File: config.mk
export PLATFORM = asap7
export DESIGN_NAME = mod_barrett_param_gen_32b_flat
export DESIGN_NICKNAME = d
export VERILOG_FILES = /design/src/rtl/mod_barrett_param_gen_32b_if.sv /design/src/rtl/mod_barrett_param_gen_32b.sv /design/src/flat_wrapper.sv
export SDC_FILE = /design/constraint.sdc
export NUM_CORES = 1
export LEC_CHECK = 0
export ABC_AREA = 1
export CAP_MARGIN = 5
export CORE_MARGIN = 1
export CORE_UTILIZATION = 60
export CORNER = BC
export DETAILED_ROUTE_END_ITERATION = 10
export DONT_BUFFER_PORTS = 1
export GPL_TIMING_DRIVEN = 0
export PLACE_DENSITY = 0.82
export SLEW_MARGIN = 20
export SYNTH_ARGS = -nofsm -noshare
export SYNTH_HDL_FRONTEND = slang
export SYNTH_SLANG_ARGS = --single-unit
File: constraint.sdc
# times in ps, capacitances in fF
create_clock -name iClk -period 630 [get_ports iClk]
set_input_delay 63 -clock iClk [delete_from_list [all_inputs] [get_ports iClk]]
set_output_delay 63 -clock iClk [all_outputs]
set_load 0.5 [all_outputs]
File: src/rtl/mod_barrett_param_gen_32b_if.sv
// Request/result bundle between a Barrett multiplier front end and the
// parameter generator: modulus request in, K/U result out.
interface mod_barrett_param_gen_32b_if;
  logic        iStart;
  logic [31:0] iMod;
  logic        oBusy;
  logic        oValid;
  logic        oErr;
  logic [5:0]  oK;
  logic [63:0] oU;

  modport master (
    output iStart, iMod,
    input  oBusy, oValid, oErr, oK, oU
  );

  modport slave (
    input  iStart, iMod,
    output oBusy, oValid, oErr, oK, oU
  );
endinterface

File: src/rtl/mod_barrett_param_gen_32b.sv
// Barrett parameter generator: K = bitlen(M), U = floor(2^(2K)/M) by a
// bit-serial restoring divider, one quotient bit per enabled clock.
module mod_barrett_param_gen_32b (
  input  logic                           iClk,
  input  logic                           iRstN,
  input  logic                           iEn,
  input  logic                           iClr,
  mod_barrett_param_gen_32b_if.slave     bus
);

  localparam logic [1:0] IDLE = 2'd0;
  localparam logic [1:0] DIV  = 2'd1;
  localparam logic [1:0] DONE = 2'd2;

  logic [1:0]  stateR;
  logic [31:0] modR;
  logic [5:0]  kR;
  logic [6:0]  nR;
  logic [32:0] remR;
  logic [63:0] quoR;

  logic [5:0]  kInS;
  logic        dBitS;
  logic [32:0] shRemS;
  logic        geS;
  logic [32:0] remNextS;
  logic [63:0] quoNextS;

  function automatic logic [5:0] bitLen(input logic [31:0] m);
    logic [5:0] len;
    len = 6'd0;
    for (int i = 0; i < 32; i++) begin
      if (m[i]) begin
        len = 6'(i + 1);
      end else begin
        len = len;
      end
    end
    return len;
  endfunction

  // One restoring-division step; the dividend 2^(2K) is a single 1 followed by 2K zeros.
  always_comb begin
    kInS     = bitLen(bus.iMod);
    dBitS    = (nR == {kR, 1'b0});
    shRemS   = 33'({remR, dBitS});
    geS      = (shRemS >= {1'b0, modR});
    remNextS = shRemS;
    if (geS) begin
      remNextS = shRemS - {1'b0, modR};
    end else begin
      remNextS = shRemS;
    end
    quoNextS = 64'({quoR, geS});
  end

  // Control FSM, divider datapath and registered result outputs.
  always_ff @(posedge iClk or negedge iRstN) begin
    if (!iRstN) begin
      stateR     <= IDLE;
      modR       <= 32'd0;
      kR         <= 6'd0;
      nR         <= 7'd0;
      remR       <= 33'd0;
      quoR       <= 64'd0;
      bus.oBusy  <= 1'b0;
      bus.oValid <= 1'b0;
      bus.oErr   <= 1'b0;
      bus.oK     <= 6'd0;
      bus.oU     <= 64'd0;
    end else if (iEn) begin
      if (iClr) begin
        stateR     <= IDLE;
        modR       <= 32'd0;
        kR         <= 6'd0;
        nR         <= 7'd0;
        remR       <= 33'd0;
        quoR       <= 64'd0;
        bus.oBusy  <= 1'b0;
        bus.oValid <= 1'b0;
        bus.oErr   <= 1'b0;
        bus.oK     <= 6'd0;
        bus.oU     <= 64'd0;
      end else begin
        case (stateR)
          IDLE: begin
            if (bus.iStart) begin
              if (bus.iMod == 32'd0) begin
                stateR     <= DONE;
                bus.oValid <= 1'b1;
                bus.oErr   <= 1'b1;
                bus.oK     <= 6'd0;
                bus.oU     <= 64'd0;
              end else begin
                stateR    <= DIV;
                modR      <= bus.iMod;
                kR        <= kInS;
                nR        <= {kInS, 1'b0};
                remR      <= 33'd0;
                quoR      <= 64'd0;
                bus.oBusy <= 1'b1;
              end
            end else begin
              stateR <= IDLE;
            end
          end
          DIV: begin
            remR <= remNextS;
            quoR <= quoNextS;
            if (nR == 7'd0) begin
              stateR     <= DONE;
              bus.oBusy  <= 1'b0;
              bus.oValid <= 1'b1;
              bus.oErr   <= 1'b0;
              bus.oK     <= kR;
              bus.oU     <= quoNextS;
            end else begin
              nR <= nR - 7'd1;
            end
          end
          DONE: begin
            stateR     <= IDLE;
            bus.oValid <= 1'b0;
          end
          default: begin
            stateR     <= IDLE;
            bus.oBusy  <= 1'b0;
            bus.oValid <= 1'b0;
          end
        endcase
      end
    end else begin
      stateR <= stateR;
    end
  end

endmodule

File: src/flat_wrapper.sv
// flat-port wrapper written by rule: the top's interface ports become plain ports
module mod_barrett_param_gen_32b_flat 
  (iClk, iRstN, iEn, iClr, bus_iStart, bus_iMod, bus_oBusy, bus_oValid, bus_oErr, bus_oK, bus_oU);
  mod_barrett_param_gen_32b_if bus_i ();
  input  logic iClk;
  input  logic iRstN;
  input  logic iEn;
  input  logic iClr;
  input wire logic [$bits(bus_i.iStart)-1:0] bus_iStart;
  input wire logic [$bits(bus_i.iMod)-1:0] bus_iMod;
  output wire logic [$bits(bus_i.oBusy)-1:0] bus_oBusy;
  output wire logic [$bits(bus_i.oValid)-1:0] bus_oValid;
  output wire logic [$bits(bus_i.oErr)-1:0] bus_oErr;
  output wire logic [$bits(bus_i.oK)-1:0] bus_oK;
  output wire logic [$bits(bus_i.oU)-1:0] bus_oU;
  assign bus_i.iStart = bus_iStart;
  assign bus_i.iMod = bus_iMod;
  assign bus_oBusy = bus_i.oBusy;
  assign bus_oValid = bus_i.oValid;
  assign bus_oErr = bus_i.oErr;
  assign bus_oK = bus_i.oK;
  assign bus_oU = bus_i.oU;
  mod_barrett_param_gen_32b u_core (.iClk(iClk), .iRstN(iRstN), .iEn(iEn), .iClr(iClr), .bus(bus_i));
endmodule
==> key figures, run 1 <==
Run status
  – Outcome: complete, no violations

Die
  – Core area: 283 um2
  – Die Ht: approximately 19 um
  – # IOs: 110
  – Starting Density: 61.1%
  – Full die area: 360 um2
  – Die W: 19.0 um
  – Row count: 62

Critical path
  – Critical path launch point type: flip-flop
  – Worst Path Arrival: about 520 ps
  – Worst reg2reg path depth: 22
  – Crit. path cell count: 22
  – Slowest CP cell: DFFASRHQNx1
  – Crit path to: u_core.remR[18]$_DFFE_PN0P_
  – Flop2flop setup slack: 161 ps
  – Critical-path maximum fanout: 10
  – Bufs and invs on worst path: 4
  – Worst Setup SP: u_core.nR[3]$_DFFE_PN0P_
  – Crit Path Category: flip-flop to flip-flop
  – Reg2reg end: u_core.remR[18]$_DFFE_PN0P_
  – Worst r2r src: u_core.nR[3]$_DFFE_PN0P_
  – Kind of cell adding the most delay to the critical path: compound AO/OA/AOI/OAI gates
  – CP max stage delay: 45 ps
  – Req. time, crit path: 684 ps
  – Crit path cell chain: INVx1, AO22x1, AO221x1, OR5x1, NAND2x1, FAx1, INVx1, FAx1, AO21x1, AOI22x1, NAND2x1, AND3x1, NOR2x1, AO21x2, AND2x2, AO21x1, AOI21x1, OAI21x1, INVx2, BUFx3, AND2x2, OAI22x1
  – CP Capture Type: flip-flop

Drt
  – Post-route ant nets: 0
  – Wl on M2: between 1000 and 1500 um
  – Via density: 7.07
  – Vias: 12100
  – Drt total wl: around 3400 um
  – DRT Pass-1 Iters: 6
  – DRC Markers: 0
  – DRT iter0 DRCs: between 200 and 300
  – M4 wire len: 450 um
  – Post-DR wirelength/cell: about 2.0 um
  – DR WL M3: 1720 um

Placed design
  – DP Wirelength: around 2500 um
  – Place WS: 173 ps
  – IO Port Bufs: 0
  – GP Congestion: 0.566
  – Area of placed instances: around 190 um2

Final layout
  – Antenna diodes: 0
  – P&R area growth vs syn: 14.0%
  – Post-route cell area: 197 um2
  – Multi-input combinational cell area: ~76 um2
  – Fillers: approximately 1400
  – FF+latch area: 81.1 um2
  – Ratio of cells with drive above 1 in the final layout: 19.7%
  – Layout Nets: 1614

Synthesis
  – Post-synth top cells: INVx1 (245), AO21x1 (228), DFFASRHQNx1 (214), AND3x1 (146), NOR2x1 (66)
  – Count leader, synth: INVx1
  – Post-synth ARST share: 100%
  – Synthesized instance count: 1273
  – Ys flop type: DFFASRHQNx1
  – Main area contributors after synthesis: DFFASRHQNx1 (47%), AO21x1 (12%), AND3x1 (7.4%)
  – Synth Cell Area: 173 um2
  – Flops & latches, synth: 214
  – Unique masters post-synth: 35
  – Average cell area after synthesis: about 0.14 um2
  – Share of the synthesized area in the top cell type: 47.0%
  – Synth warn: 1
  – Cell taking the most area after synthesis: DFFASRHQNx1
  – Sequential area share after synthesis: 47.0%

Power and ir drop
  – Peak supply drop: 2920 uV
  – PD cells: 7710 mW/mm2
  – P_leak: 97.3 nW

STA
  – Final Cycle Share: 74.5%
  – Setup ws final: 161 ps
  – Final setup fails: 0
  – Slew @ Worst Pin: 230 ps
  – Headroom to the max-slew limit: 28.1%
  – Count of final hold-check violations: 0
  – Sum of negative setup slack: 0 ps
  – RSZ-0062 raised after global routing: no
  – Fin. max-slew vios: 0
  – Max Fclk: 2130 MHz
  – Min cycle time layout: 469 ps
  – Clk_skew: 7.68 ps

Worst hold path
  – Hold Path Class: input port to flip-flop

Clock network
  – Max clock buf depth: 3
  – CTS root buf: BUFx4
  – CTS buffer count: 25
  – CTS tree: done
  – Clk pin slew, worst setup/hold paths: 12 ps
  – Worst skew pair latency: 74 ps
  – H-tree levels: 1
  – Clk sinks: 214

Run
  – Max Cap Viol: 0

Global routing
  – First-pass GRT wire length: ~5400 um
  – GR Overflow Total: 0
  – Total global-route track usage: 11.3%
  – Largest net degree at the start of global routing: 167
  – Vias in the first global route: 11000
==> kinds of logic after synthesis <==
kind of cell,share of synthesized area (%)
and+or+nand+nor,16.2
AOI/OAI and AO/OA,22.3
adders and majority gates,0.430
DFF,47.0
other,0.0253
buffers and inverters,9.22
xor gates and xnor gates,4.92
==> metal layers <==
metal | share of wire (%) | global-route usage, % | vias up
M1 | - | - | 4544
M2 | 34 | 25.9 | 6653
M3 | 50 | 24.3 | 846
M4 | 13 | 3.00 | 90
M5 | 2.4 | 1.67 | 0
M6 | 0 | 0 | 0
M7 | 0 | 0 | -
==> sequential cells by signal, indices dropped and copies added (netlist names) <==
name	count
u_core.remR	32
u_core.stateR	2
u_core.modR	32
u_core.bus.oValid	1
u_core.bus.oErr	1
u_core.bus.oK	6
u_core.nR	7
u_core.kR	5
u_core.bus.oBusy	1
u_core.bus.oU	64
u_core.quoR	63
==> final cells by class <==
cell class              count  share of cell area (%)
plain buffers              63                    2.49
tie cells                 214                    4.75
inverters                 250                    5.59
clock buffers              43                    3.25
multi-input cells         745                    38.4
well taps                 124                    1.84
repair buffers             61                    2.44
flip-flops and latches    214                    41.2
clock inverters             1                  0.0370
==> power by group <==
| group | internal, mW | leakage [nW] | switching (mW) |
|---|---|---|---|
| Combinational | 0.327 | 70.1 | 0.368 |
| Sequential | 0.355 | 21.7 | 0.0377 |
| Clock | 0.254 | 5.43 | 0.178 |
==> layout by cell type (no fill, tap or decap), types with 2 or more instances in the layout <==
master / count
INVx1: 245
AO21x1: 228
DFFASRHQNx1: 214
TIEHIx1: 214
AND3x1: 146
BUFx2: 122
NOR2x1: 66
AND2x2: 59
AO22x1: 35
OAI22x1: 33
XNOR2x2: 33
BUFx8: 29
AOI21x1: 24
OAI21x1: 23
NAND2x1: 22
XOR2x2: 20
OA21x2: 10
OR2x2: 7
AO221x1: 6
OR4x1: 6
BUFx3: 6
INVx2: 5
OA211x2: 5
AO32x1: 4
OR5x1: 3
NOR2x2: 3
FAx1: 3
BUFx4: 3
OR3x1: 2
BUFx6f: 2
AOI211x1: 2
BUFx4f: 2
BUFx12: 2
==> stage by stage <==
step | hold slack, ps | utilization [%] | std cells | power, mW
after global placement | 39.0 | 65.6 | 1610 | 1.06
final | 3.02 | 69.6 | 1715 | 1.52
after global routing | 0.0316 | 69.6 | 1715 | 1.57
after detailed placement | 39.0 | 65.6 | 1610 | 1.07
after CTS | 0.0831 | 69.1 | 1697 | 1.51
after floorplan | 37.9 | - | 1486 | 1.00
==> worst min path at each step <==
stage | start | to | slack, ps | cells after the start
finish | bus_iMod[31] | u_core.kR[3]$_DFFE_PN0P_ | 3 | 2
global route | bus_iMod[23] | u_core.modR[23]$_DFFE_PN0P_ | 0.03 | 2
CTS | bus_iMod[6] | u_core.modR[6]$_DFFE_PN0P_ | 0.08 | 2
detailed placement | u_core.remR[1]$_DFFE_PN0P_ | u_core.remR[1]$_DFFE_PN0P_ | 39 | 1
global placement | u_core.remR[1]$_DFFE_PN0P_ | u_core.remR[1]$_DFFE_PN0P_ | 39 | 1
floorplan | u_core.remR[1]$_DFFE_PN0P_ | u_core.remR[1]$_DFFE_PN0P_ | 38 | 1
==> timing repair <==
item / 4_1_cts / 5_1_grt
hold endpoints to repair: 199 / 30
hold buffers: 43 / 17
setup buffers: 0 / 0
No activity file was read; power rests on OpenSTA's default activity.
==> run 2, diff against run 1 <==
--- a/config.mk
+++ b/config.mk
@@ -8,12 +8,12 @@
 export ABC_AREA = 1
 export CAP_MARGIN = 5
 export CORE_MARGIN = 1
-export CORE_UTILIZATION = 60
+export CORE_UTILIZATION = 58
 export CORNER = BC
 export DETAILED_ROUTE_END_ITERATION = 10
 export DONT_BUFFER_PORTS = 1
 export GPL_TIMING_DRIVEN = 0
-export PLACE_DENSITY = 0.82
+export PLACE_DENSITY = 0.83
 export SLEW_MARGIN = 20
 export SYNTH_ARGS = -nofsm -noshare
 export SYNTH_HDL_FRONTEND = slang
==> constraint.sdc (replaced) <==
# times in ps, capacitances in fF
create_clock -name iClk -period 420 [get_ports iClk]
set_input_delay 42 -clock iClk [delete_from_list [all_inputs] [get_ports iClk]]
set_output_delay 42 -clock iClk [all_outputs]
set_load 0.5 [all_outputs]
==> run 2 against run 1 <==
Net effect: count of clock-buffer cells in the layout unchanged; flip-flop and latch count unchanged; wire length increased by 5.6%; worst hold slack got worse by 1.2 ps; die area increased by 3.1%; critical path depth unchanged; power increased by 62%; clock power increased by 46%; the flow now finishes with violations (setup timing); clock skew decreased by 1.3 ps; cell count increased by 5.1%; register-to-register slack got worse by 180 ps.
==> key figures, run 2 (synthesis gave the netlist of run 1 again) <==
Run status
  – Outcome: complete, but fails checks (was complete, no violations)
  – Failing checks: setup timing

Final layout
  – Ratio of cells with drive above 1 in the final layout: 24.5% (was 19.7%)
  – Antenna diodes: 0 (unchanged)
  – P&R area growth vs syn: 18.9% (was 14.0%)
  – Most frequent cells in the layout: INVx1 (242), AO21x1 (224), DFFASRHQNx1 (214), TIEHIx1 (214), BUFx2 (176) (was INVx1 (245), AO21x1 (228), DFFASRHQNx1 (214), TIEHIx1 (214), AND3x1 (146))
  – Final std cells w/o fill: 1803 (was 1715)
  – Most common cell after layout, fill and taps aside: INVx1 (unchanged)
  – Largest regs: u_core.bus.oU: 64 flops, u_core.quoR: 63 flops (unchanged)
  – Max reg flops: 64 (unchanged)
  – Fillers: 1395 (was 1412)
  – Top reg by flops: u_core.bus.oU (unchanged)
  – Layout Nets: 1699 (was 1614)

Critical path
  – Critical-path maximum fanout: 6 (was 10)
  – Req. time, crit path: 476 ps (was 684 ps)
  – Crit Path Category: flip-flop to flip-flop (unchanged)
  – Critical path launch point type: flip-flop (unchanged)
  – Worst Path Arrival: 496 ps (was 523 ps)
  – CP Capture Type: flip-flop (unchanged)

Power and ir drop
  – P_leak: 105 nW (was 97.3 nW)
  – Peak supply drop: 4670 uV (was 2920 uV)
  – PD cells: 12000 mW/mm2 (was 7710 mW/mm2)
  – Total power: 2.46 mW (was 1.52 mW)

Die
  – Die Ht: 19.3 um (was 19.0 um)
  – # IOs: 110 (unchanged)
  – Starting Density: 59.0% (was 61.1%)
  – Core area: 293 um2 (was 283 um2)
  – Full die area: 371 um2 (was 360 um2)
  – Die W: 19.3 um (was 19.0 um)
  – Row count: 63 (was 62)

Drt
  – Drt total wl: 3590 um (was 3400 um)
  – Post-route ant nets: 0 (unchanged)
  – DRT Pass-1 Iters: 4 (was 6)
  – Top Metal Used: M5 (unchanged)
  – M4 wire len: 521 um (was 450 um)
  – Wl on M2: 1150 um (was 1160 um)
  – Vias: 12800 (was 12100)
  – DRC Markers: 0 (unchanged)
  – Post-DR wirelength/cell: 1.99 um (was 1.98 um)
  – DR WL M3: 1820 um (was 1720 um)
  – Via density: 7.08 (was 7.07)
  – DRT iter0 DRCs: 343 (was 268)

Global routing
  – Largest net degree at the start of global routing: 215 (was 167)
  – Total global-route track usage: 11.6% (was 11.3%)
  – Vias in the first global route: 11500 (was 11000)
  – First-pass GRT wire length: 5600 um (was 5370 um)
  – GR Overflow Total: 0 (unchanged)

STA
  – Fin. max-slew vios: 0 (unchanged)
  – Final Cycle Share: 105% (was 74.5%)
  – Setup ws final: -19.5 ps (was 161 ps)
  – Max Fclk: 2280 MHz (was 2130 MHz)
  – Min cycle time layout: 440 ps (was 469 ps)
  – Count of final hold-check violations: 0 (unchanged)
  – Headroom to the max-slew limit: 52.5% (was 28.1%)
  – RSZ-0062 raised after global routing: yes (was no)
  – Clk_skew: 6.36 ps (was 7.68 ps)
  – Final setup fails: 34 (was 0)
  – Slew @ Worst Pin: 152 ps (was 230 ps)
  – Sum of negative setup slack: -558 ps (was 0 ps)

Placed design
  – IO Port Bufs: 0 (unchanged)
  – GP Congestion: 0.561 (was 0.566)
  – DP Wirelength: 2500 um (was 2470 um)
  – Placed Cells: 1612 (was 1610)

Clock network
  – CTS root buf: BUFx4 (unchanged)
  – CTS buffer count: 25 (unchanged)
  – CTS tree: done (unchanged)
  – Max clock buf depth: 3 (unchanged)
  – Clk sinks: 214 (unchanged)
  – Clk pin slew, worst setup/hold paths: 13 ps (was 12 ps)
  – Worst skew pair latency: 76 ps (was 74 ps)
  – H-tree levels: 1 (unchanged)

Worst hold path
  – Hold Path Class: input port to async pin (was input port to flip-flop)

Run
  – Max Cap Viol: 0 (unchanged)
-- run 2: cell types whose count changed in the layout (fill, tap and decap cells not counted), sizes merged --
cell | before | now
BUF | 167 | 252
INV | 251 | 252
-- run 2: critical path, stage by stage (launching register included) --
cell         delay [ps]
DFFASRHQNx1          43
INVx1                11
AO22x1               19
AO221x1              21
OR5x1                35
NAND2x1              15
FAx1                 15
INVx1                13
FAx1                 22
AO21x1               23
AOI22x1              14
NAND2x1              11
AND3x1               14
NOR2x1               10
AO21x2               19
AND2x2               15
AO21x2               18
AOI21x1              11
OAI21x1              21
INVx3                17
BUFx6f               19
AO21x1               18
OAI22x1               9
-- run 2: per-layer routing --
metal  track usage [%]  up-vias
M3                25.1      982
M4                3.40      110
M7                   0        -
M6                   0        0
M2                25.9     6967
M1                   -     4715
M5                2.12        0
-- run 2: worst paths after layout --
kind / endpoint / slack [ps] / cells past startpoint / from
min in group iClk: u_core.bus.oErr$_DFFE_PN0P_ / 2 / 4 / bus_iStart
worst min register to register: u_core.remR[1]$_DFFE_PN0P_ / 40 / 1 / u_core.remR[1]$_DFFE_PN0P_
max in group asynchronous: u_core.bus.oU[39]$_DFFE_PN0P_ / 280 / 6 / iRstN
worst max-delay path: u_core.remR[29]$_DFFE_PN0P_ / -20 / 22 / u_core.nR[3]$_DFFE_PN0P_
worst max register to register: u_core.remR[29]$_DFFE_PN0P_ / -20 / 22 / u_core.nR[3]$_DFFE_PN0P_
worst min-delay path: u_core.modR[7]$_DFFE_PN0P_ / 2 / 4 / iRstN
-- run 2: where the power goes --
part,internal [mW],total (mW),switching [mW]
clock network,0.357,0.629,0.271
registers,0.533,0.589,0.0558
logic,0.638,1.25,0.608
total,1.53,2.46,0.936
-- run 2: cell type report --
cell class	instances	area [um2]	area share (%)
flip-flops and latches	214	81.1	39.5
multi-input cells	745	76.4	37.2
repair buffers	146	12.1	5.91
inverters	250	11.1	5.39
tie cells	214	9.36	4.56
clock buffers	43	6.08	2.96
plain buffers	63	5.31	2.58
well taps	126	3.67	1.79
clock inverters	2	0.190	0.0923
-- run 2: stage by stage --
stage / setup slack [ps] / instance area (um2) / hold slack, ps / util, %
after detailed placement: -35.7 / 186 / 35.0 / 63.4
after global placement: -33.3 / 186 / 37.2 / 63.4
after floorplan: 4.87 / 182 / 25.1 / -
after global routing: -31.9 / 205 / -0.0142 / 70.1
final: -19.5 / 205 / 1.81 / 70.1
after CTS: -23.6 / 203 / 0.726 / 69.3
-- run 2: repair_timing --
action / CTS / global route
hold buffers: 107 / 6
endpoints found under the hold margin: 262 / 27
cloned: 3 / 0
endpoints found under the setup margin: 34 / 34
setup buffers: 20 / 7
pin swaps: 35 / 23
